===== config.mk =====
export PLATFORM = asap7
export DESIGN_NAME = vga_timing_640_480
export DESIGN_NICKNAME = d
export VERILOG_FILES = /design/src/rtl/vga_timing_640_480_pkg.sv /design/src/rtl/vga_timing_640_480_counter.sv /design/src/rtl/vga_timing_640_480.sv
export SDC_FILE = /design/constraint.sdc
export NUM_CORES = 1
export LEC_CHECK = 0
export BUFFER_PORTS_ARGS = -buffer_cell BUFx2_ASAP7_75t_R
export CAP_MARGIN = 20
export CORE_MARGIN = 1
export CORE_UTILIZATION = 35
export CORNER = BC
export DETAILED_ROUTE_END_ITERATION = 6
export HOLD_SLACK_MARGIN = 6.0
export SLEW_MARGIN = 20
export SYNTH_ARGS = -nofsm -noshare
export SYNTH_HDL_FRONTEND = slang
export SYNTH_SLANG_ARGS = --single-unit

===== constraint.sdc =====
# times in ps, capacitances in fF
create_clock -name clk -period 480 [get_ports clk]
set_input_delay 48 -clock clk [delete_from_list [all_inputs] [get_ports clk]]
set_output_delay 48 -clock clk [all_outputs]
set_load 2 [all_outputs]

===== src/rtl/vga_timing_640_480_pkg.sv =====
// rtl/vga_timing_640_480_pkg.sv - shared 640x480@60 timing constants
// Purpose : one place for the H/V active, porch, sync and derived totals,
//           used by the timing stage and by the colour generator's
//           active-area bounds.
// Ports   : none (package).
package vga_timing_640_480_pkg;

  localparam int VGA_CLK_DIV  = 4;    // 100 MHz system clock -> 25 MHz pixels

  localparam int VGA_H_ACTIVE = 640;
  localparam int VGA_H_FP     = 16;
  localparam int VGA_H_SYNC   = 96;
  localparam int VGA_H_BP     = 48;

  localparam int VGA_V_ACTIVE = 480;
  localparam int VGA_V_FP     = 10;
  localparam int VGA_V_SYNC   = 2;
  localparam int VGA_V_BP     = 33;

  localparam int VGA_H_TOTAL  = VGA_H_ACTIVE + VGA_H_FP + VGA_H_SYNC + VGA_H_BP;  // 800
  localparam int VGA_V_TOTAL  = VGA_V_ACTIVE + VGA_V_FP + VGA_V_SYNC + VGA_V_BP;  // 525

  // Sync windows are [start, end): first pulse position, first position after it.
  localparam int VGA_H_SYNC_START = VGA_H_ACTIVE + VGA_H_FP;                  // 656
  localparam int VGA_H_SYNC_END   = VGA_H_SYNC_START + VGA_H_SYNC;            // 752
  localparam int VGA_V_SYNC_START = VGA_V_ACTIVE + VGA_V_FP;                  // 490
  localparam int VGA_V_SYNC_END   = VGA_V_SYNC_START + VGA_V_SYNC;            // 492

endpackage


===== src/rtl/vga_timing_640_480_counter.sv =====
// rtl/vga_timing_640_480_counter.sv - enabled wrap-at-MAX counter (counterN_en)
// Purpose : counts 0..MAX on each enabled clk, then returns to 0.
// Ports   : clk  - system clock
//           clr  - asynchronous active-high clear
//           en   - count enable
//           cnt  - current count
//           wrap - en && count at (or beyond) MAX; the count returns to 0 on this clk
module counterN_en #(
  parameter int               WIDTH = 10,
  parameter logic [WIDTH-1:0] MAX   = '1
) (
  input  logic             clk,
  input  logic             clr,
  input  logic             en,
  output logic [WIDTH-1:0] cnt,
  output logic             wrap
);

  // ">=" rather than "==" so an out-of-range count (upset) recovers on the next enable.
  logic at_last;
  assign at_last = (cnt >= MAX);
  assign wrap    = en && at_last;

  always_ff @(posedge clk or posedge clr) begin
    if (clr) begin
      cnt <= '0;
    end else if (en) begin
      cnt <= at_last ? '0 : cnt + WIDTH'(1);
    end
  end

endmodule


===== src/rtl/vga_timing_640_480.sv =====
// rtl/vga_timing_640_480.sv - 640x480@60 pixel enable, counters and sync decode
// Purpose : divides clk into a pixel enable, runs the horizontal/vertical
//           counters and decodes sync, active-area and pixel index.
// Ports   : clk         - system clock
//           i_sclr      - asynchronous active-high reset
//           o_px_clk    - one-clk pixel enable every CLK_DIV clks
//           o_hsync_en  - horizontal sync window
//           o_vsync_en  - vertical sync window
//           o_haddr_en  - horizontal active region
//           o_vaddr_en  - vertical active region
//           o_hidx      - active column, 0 outside active region
//           o_vidx      - active line, 0 outside active region
//           o_vga_hsync - HSYNC pin, active-low
//           o_vga_vsync - VSYNC pin, active-low
//           o_frame_end - pulse on the last pixel enable of a frame
module vga_timing_640_480
  import vga_timing_640_480_pkg::*;
#(
  parameter int CLK_DIV  = VGA_CLK_DIV,
  parameter int H_ACTIVE = VGA_H_ACTIVE,
  parameter int H_FP     = VGA_H_FP,
  parameter int H_SYNC   = VGA_H_SYNC,
  parameter int H_BP     = VGA_H_BP,
  parameter int V_ACTIVE = VGA_V_ACTIVE,
  parameter int V_FP     = VGA_V_FP,
  parameter int V_SYNC   = VGA_V_SYNC,
  parameter int V_BP     = VGA_V_BP
) (
  input  logic       clk,
  input  logic       i_sclr,
  output logic       o_px_clk,
  output logic       o_hsync_en,
  output logic       o_vsync_en,
  output logic       o_haddr_en,
  output logic       o_vaddr_en,
  output logic [9:0] o_hidx,
  output logic [8:0] o_vidx,
  output logic       o_vga_hsync,
  output logic       o_vga_vsync,
  output logic       o_frame_end
);

  localparam int H_TOTAL = H_ACTIVE + H_FP + H_SYNC + H_BP;
  localparam int V_TOTAL = V_ACTIVE + V_FP + V_SYNC + V_BP;
  localparam int DIV_W   = $clog2(CLK_DIV);

  localparam logic [DIV_W-1:0] DIV_LAST = DIV_W'(CLK_DIV - 1);
  localparam logic [9:0] H_LAST   = 10'(H_TOTAL - 1);
  localparam logic [9:0] H_ACT    = 10'(H_ACTIVE);
  localparam logic [9:0] HS_START = 10'(H_ACTIVE + H_FP);
  localparam logic [9:0] HS_END   = 10'(H_ACTIVE + H_FP + H_SYNC);
  localparam logic [9:0] V_LAST   = 10'(V_TOTAL - 1);
  localparam logic [9:0] V_ACT    = 10'(V_ACTIVE);
  localparam logic [9:0] VS_START = 10'(V_ACTIVE + V_FP);
  localparam logic [9:0] VS_END   = 10'(V_ACTIVE + V_FP + V_SYNC);

  logic [DIV_W-1:0] div_cnt;
  logic [9:0]       h_cnt;
  logic [9:0]       v_cnt;
  logic             px_en;
  logic             h_wrap;
  logic             v_wrap;

  // Free-running divider; its wrap flag is the pixel enable.
  counterN_en #(.WIDTH(DIV_W), .MAX(DIV_LAST)) u_div (
    .clk  (clk),
    .clr  (i_sclr),
    .en   (1'b1),
    .cnt  (div_cnt),
    .wrap (px_en)
  );

  counterN_en #(.WIDTH(10), .MAX(H_LAST)) u_h_cnt (
    .clk  (clk),
    .clr  (i_sclr),
    .en   (px_en),
    .cnt  (h_cnt),
    .wrap (h_wrap)
  );

  // Line counter steps on the pixel enable that ends a line; its wrap is
  // therefore the last pixel enable of the frame.
  counterN_en #(.WIDTH(10), .MAX(V_LAST)) u_v_cnt (
    .clk  (clk),
    .clr  (i_sclr),
    .en   (h_wrap),
    .cnt  (v_cnt),
    .wrap (v_wrap)
  );

  assign o_px_clk    = px_en;
  assign o_frame_end = v_wrap;

  assign o_haddr_en  = (h_cnt < H_ACT);
  assign o_vaddr_en  = (v_cnt < V_ACT);
  assign o_hsync_en  = (h_cnt >= HS_START) && (h_cnt < HS_END);
  assign o_vsync_en  = (v_cnt >= VS_START) && (v_cnt < VS_END);
  assign o_hidx      = o_haddr_en ? h_cnt : 10'd0;
  assign o_vidx      = o_vaddr_en ? v_cnt[8:0] : 9'd0;
  assign o_vga_hsync = ~o_hsync_en;
  assign o_vga_vsync = ~o_vsync_en;

endmodule


==> out/summary.txt, run 1 <==
=================================================================================
Outcome                                                                 completed
H-tree lvl count                                                                1
Shortest period the worst path allows                                      260 ps
Cell Pwr Density                                                     3290 nW/um^2
Layout Skew                                                               2.89 ps
Tcrit/Tclk final                                                            54.1%
Nets                                                                          201
Number of vias in the routed layout                                          1512
Worst-case headroom to the max-slew limit                                   57.1%
Gate Count Post-Synth                                                         157
Leading post-synthesis cells by instance count                       22 x DFFASRHQNx1, 17 x NAND2x1, 17 x NOR2x1, 15 x AND3x1, 14 x INVx1
Max-capacitance violation count                                                 0
Grt total ovfl                                                                  0
Sw Pwr                                                                0.0000241 W
Antenna viol nets, final                                                        0
Later-pin clock latency in the skew report                                  35 ps
Final setup violation count                                                     0
Number of remaining DRC errors                                                  0
Total negative setup slack                                                   0 ps
Share of synthesized flip-flops with an asynchronous set or reset            100%
Pin count of the biggest net entering global routing                           23
Number of placement rows                                                       28
CP Data Required Time                                                      432 ps
Number of buffers on the longest clock path                                     2
Number of gates resized after CTS                                               0
Fraction of layout cells with a size suffix above 1                         28.8%
Most instantiated flip-flop cell in the synthesis netlist             DFFASRHQNx1
Count of hold-fix buffers inserted at cts                                       0
Internal Pwr Total                                                    0.0000582 W
Number of distinct library cells after synthesis                               32
Cell taking the most area after synthesis                             DFFASRHQNx1
Core Area                                                               58.8 um^2
Overall fraction of global-route tracks in use                              4.94%
Boundary pin count                                                             29
Class of the most critical setup path                                flop to output port
Sequential share of power                                                   48.8%
Post-placement cell count                                                     250
Leakage power summed over all cells                                       12.8 nW
TritonCTS clock tree                                                         done
Final Total Pwr                                                       0.0000824 W
Endpoints failing hold                                                          0
Worst ir drop on vdd                                                    0.00101 V
Combinational share of power                                                 3.9%
Final weighted congestion in routability-driven placement                   0.515
Starting DRT DRC Count                                                         43
Final Instance Count excl. Fillers                                            254
Total length of routed wires                                               390 um
Number of buffers inserted to repair setup after CTS                            0
Slew Viols, Final                                                               0
Register clock-pin slew on the reported worst setup and hold paths          27 ps
Clk sinks                                                                      22
Least-Margin Pin Slew                                                      137 ps
Number of buffers created by CTS                                                3
Die W                                                                     9.84 um
Setup repair after global routing missed its margin                         false
Critical path startpoint                                             u_div.cnt[0]
Drt first pass iters                                                            4
Clock network power share                                                   47.4%
Highest net fanout along the worst path                                        11
Net switching fraction of the power                                         29.3%
Worst Hold Launch                                                    u_div.cnt[0]
Avg WL per Cell                                                           1.54 um
Vert. Die Dim                                                             9.84 um
Kind of end point of the critical path                                output port
Startpoint kind of the worst setup timing path                               flop
Wire length of the first global-routing pass                               630 um
Initial Utilization                                                         36.6%
Share of Yosys cell area claimed by the top area cell type                  38.8%
Sequential cell area fraction in the yosys report                           38.8%
CP arrival                                                                 212 ps
Ys Warns                                                                        1
Most common cell in the synthesized netlist                           DFFASRHQNx1
Cell chosen for the clock root                                              BUFx2
Most area-consuming cells after synthesis                            DFFASRHQNx1 39%, NAND2x1 6.9%, NOR2x1 6.9%
Path class of the lowest-slack min-delay path                        flop to flop
Via count of the first global-routing pass                                   1374
DP HPWL                                                                    291 um
Die Outline Area                                                        96.8 um^2
Flops & latches, synth                                                         22
Count of input and output buffers                                              28
Area of the mapped netlist                                              21.5 um^2
Highest Clock Rate                                                       3.85 GHz
Synthesis-to-layout area growth                                             16.6%
Vias per cell                                                                5.95
Synth Area per Inst                                                    0.137 um^2
Number of diodes added for antenna fixing                                       0
Worst reg2reg path startpoint                                        u_v_cnt.cnt[4]
=================================================================================
==> flip-flops by register name, indices dropped and copies added (netlist names) <==
name         count
u_div.cnt        2
u_h_cnt.cnt     10
u_v_cnt.cnt     10
==> worst max-delay path: stages (launching register included) <==
cell         delay (ps)
DFFASRHQNx1          58
OR4x2                43
OAI22x1              30
AND3x4               28
BUFx2                15
==> through the flow <==
step | setup slack [ps] | hold slack (ps) | util, % | area, um^2
floorplan | 283 | 40.8 | - | 22.4
finish | 220 | 41.5 | 42.7 | 25.1
global placement | 264 | 43.7 | 42.0 | 24.7
CTS | 220 | 41.7 | 42.7 | 25.1
detailed placement | 263 | 44.1 | 42.0 | 24.7
global route | 213 | 43.4 | 42.7 | 25.1
==> metal layers <==
layer	routed length (um)	share of wire [%]	GRT usage, %
M2	164	42	12.0
M3	191	49	9.39
M4	25	6.4	1.37
M5	8	2.1	1.34
M6	0	0	0
M7	0	0	0
==> power groups by stage <==
stage,Combinational (W),Sequential [W],Clock [W]
floorplan,0.00000272,0.0000415,0
global placement,0.00000316,0.0000415,0
detailed placement,0.00000316,0.0000415,0
CTS,0.00000316,0.0000402,0.0000398
global route,0.00000348,0.0000402,0.0000413
finish,0.00000319,0.0000402,0.0000390
==> final cells by class <==
| cell class | count | area (um^2) |
|---|---|---|
| repair buffers | 28 | 2.04 |
| fillers | 325 | 33.7 |
| inverters | 15 | 0.671 |
| well taps | 56 | 1.63 |
| tie cells | 22 | 0.962 |
| multi-input cells | 107 | 11.0 |
| flip-flops and latches | 22 | 8.34 |
| clock buffers | 4 | 0.394 |
==> final timing paths <==
kind / endpoint / slack [ps] / cells past startpoint
max in group asynchronous: u_v_cnt.cnt[1] / 415 / 2
min in group asynchronous: u_v_cnt.cnt[4] / 43 / 2
worst min register to register: u_div.cnt[0] / 41 / 0
worst max-delay path: o_frame_end / 220 / 4
worst min-delay path: u_div.cnt[0] / 41 / 0
worst max register to register: u_v_cnt.cnt[6] / 268 / 4
==> layout by cell type, fill, tap and decap left out, types with 4 or more instances in the layout <==
cell type	n
BUFx2	31
DFFASRHQNx1	22
TIEHIx1	22
NOR2x1	17
NAND2x1	17
AND3x1	15
INVx1	14
OR3x1	8
OAI22x1	8
OA211x2	7
OR4x1	5
OA21x2	4
AND2x2	4
==> cell families after synthesis <==
| family | share of synthesized area [%] |
|---|---|
| other | 0.203 |
| XOR/XNOR | 1.56 |
| buffers and inverters | 9.69 |
| flip-flops | 38.8 |
| AO/OA/AOI/OAI | 14.5 |
| AND/OR/NAND/NOR | 35.3 |
Note: power is estimated with default switching activity, not from simulation.
==> run 2: changes to the inputs <==
==> constraint.sdc (replaced) <==
# times in ps, capacitances in fF
create_clock -name clk -period 218 [get_ports clk]
set_input_delay 21.8 -clock clk [delete_from_list [all_inputs] [get_ports clk]]
set_output_delay 21.8 -clock clk [all_outputs]
set_load 2 [all_outputs]
==> run 2 against run 1 <==
- routed wire length rose by 4.4%
- clock power up 63%
- count of clock-buffer cells in the layout down 1
- critical endpoint unchanged
- largest cell class unchanged
- largest power group unchanged
- highest routed layer unchanged
==> out/summary.txt, run 2 (synthesis results as in run 1) <==
=====================================================================================
Tcrit/Tclk final                                                                97.1%
Avg WL per Cell                                                               1.47 um
TritonCTS clock tree                                                             done
Overall fraction of global-route tracks in use                                  5.22%
Worst reg2reg path startpoint                                            u_div.cnt[0]
Clock network power share                                                       40.0%
Sw Pwr                                                                    0.0000512 W
Master of the slowest instance on the critical path                       DFFASRHQNx1
Setup repair after global routing missed its margin                             false
Core Area                                                                   58.8 um^2
Class of the most critical setup path                                    flop to output port
Wire length of the first global-routing pass                                   666 um
Die Outline Area                                                            96.8 um^2
Vias per cell                                                                    5.87
Later-pin clock latency in the skew report                                      35 ps
Drt first pass iters                                                                2
Path class of the lowest-slack min-delay path                            primary input to asynchronous set/reset pin
Pin count of the biggest net entering global routing                               23
Final setup violation count                                                         0
Die W                                                                         9.84 um
DP HPWL                                                                        303 um
Leakage power summed over all cells                                           16.3 nW
Worst-case headroom to the max-slew limit                                       58.3%
Total length of routed wires                                                   407 um
Register clock-pin slew on the reported worst setup and hold paths              27 ps
CP Data Required Time                                                          196 ps
Max-capacitance violation count                                                     0
Register Area                                                               8.34 um^2
Clk sinks                                                                          22
Net switching fraction of the power                                             32.2%
Vert. Die Dim                                                                 9.84 um
Crit path cell chain                                                     OR4x2 -> OAI22x1 -> AND3x4 -> BUFx2
Cell Pwr Density                                                         5860 nW/um^2
Endpoints failing hold                                                              0
Shortest period the worst path allows                                          212 ps
Sequential share of power                                                       55.6%
Number of placement rows                                                           28
Layout Skew                                                                   2.70 ps
Number of buffers created by CTS                                                    3
Startpoint kind of the worst setup timing path                                   flop
Boundary pin count                                                                 29
Cell chosen for the clock root                                                  BUFx2
Number of remaining DRC errors                                                      0
Highest Clock Rate                                                           4.73 GHz
Number of diodes added for antenna fixing                                           0
Total negative setup slack                                                       0 ps
Kind of end point of the critical path                                    output port
Starting DRT DRC Count                                                             13
Count of hold-fix buffers inserted at cts                                           0
Least-Margin Pin Slew                                                          133 ps
Worst ir drop on vdd                                                        0.00197 V
Slew Viols, Final                                                                   0
Number of filler cells placed in the layout                                       337
Critical path startpoint                                                 u_div.cnt[0]
Fraction of layout cells with a size suffix above 1                             37.1%
Internal Pwr Total                                                         0.000108 W
Final weighted congestion in routability-driven placement                       0.497
Via count of the first global-routing pass                                       1427
Most frequent standard cell in the layout excluding fill and tap cells          BUFx2
Total area of multi-input combinational cells                               11.1 um^2
Crit path largest cell delay                                                    53 ps
Initial Utilization                                                             36.6%
Count of input and output buffers                                                  28
Outcome                                                                     completed
Number of buffers on the longest clock path                                         2
Grt total ovfl                                                                      0
H-tree lvl count                                                                    1
Registers with the most flip-flops                                       u_h_cnt.cnt (10), u_v_cnt.cnt (10), u_div.cnt (2)
Synthesis-to-layout area growth                                                 26.2%
Number of vias in the routed layout                                              1627
CP arrival                                                                     190 ps
Core occupancy in the finished layout                                           46.2%
Nets                                                                              225
Highest net fanout along the worst path                                             5
Antenna viol nets, final                                                            0
Top library cells by usage in the layout, fill and taps aside            31 x BUFx2, 23 x BUFx3, 22 x DFFASRHQNx1, 22 x TIEHIx1, 17 x NOR2x1
Combinational share of power                                                     4.4%
Final hold slack                                                              15.5 ps
=====================================================================================
-- run 2: cell types whose count changed in the layout (fill, tap and decap cells not counted), sizes merged --
cell  delta
BUF     +23
-- run 2: metal layers --
| layer | up-vias | global-route usage, % | wire length [um] |
|---|---|---|---|
| M6 | 0 | 0 | 0 |
| M4 | 12 | 1.46 | 30 |
| M7 | - | 0 | 0 |
| M5 | 0 | 1.30 | 7 |
| M1 | 642 | - | - |
| M2 | 885 | 11.9 | 160 |
| M3 | 88 | 10.7 | 209 |
-- run 2: layout make-up --
class                      count  area share, %
multi-input combinational    107           40.9
sequential                    22           30.7
timing repair buffer          52           15.5
tap                           56           6.02
tie                           22           3.55
inverter                      15           2.47
clock buffer                   3          0.806
-- run 2: final timing paths --
kind	to	slack, ps	cells after the start
worst max register to register	u_h_cnt.cnt[9]	19	5
min in group clk	u_div.cnt[0]	36	0
worst min-delay path	u_v_cnt.cnt[5]	16	2
worst min register to register	u_div.cnt[0]	36	0
worst max-delay path	o_frame_end	6	4
max in group asynchronous	u_v_cnt.cnt[2]	180	2
-- run 2: what timing repair did --
| action | 4_1_cts | 5_1_grt |
|---|---|---|
| cloned | 0 | 0 |
| setup buffers | 6 | 6 |
| endpoints found under the setup margin | 10 | 9 |
| pin swaps | 0 | 4 |
| resized for setup | 0 | 3 |
-- run 2: power groups by stage --
stage | Sequential, W | Combinational (W) | Clock, W
2_1_floorplan | 0.0000914 | 0.00000597 | 0
3_3_place_gp | 0.0000914 | 0.00000693 | 0
3_5_place_dp | 0.0000914 | 0.00000698 | 0
4_1_cts | 0.0000884 | 0.00000699 | 0.0000650
5_1_grt | 0.0000885 | 0.00000766 | 0.0000685
6_report | 0.0000884 | 0.00000695 | 0.0000636
-- run 2: metrics by stage --
step                      total power, W  std cells  instance area, um^2  setup slack (ps)
after floorplan                0.0000974        178                 22.4              40.6
after global placement         0.0000984        262                 25.7              20.7
after detailed placement       0.0000984        262                 25.7              18.9
after CTS                       0.000160        271                 26.5             -6.44
after global routing            0.000165        277                 27.1             0.440
final                           0.000159        277                 27.1              6.43
-- run 2: critical path: cells and delay by family (launching register included) --
kind	cells	cell delay [ps]
compound gates	1	20
simple gates	2	64
buf+inv	1	16
flops	1	53
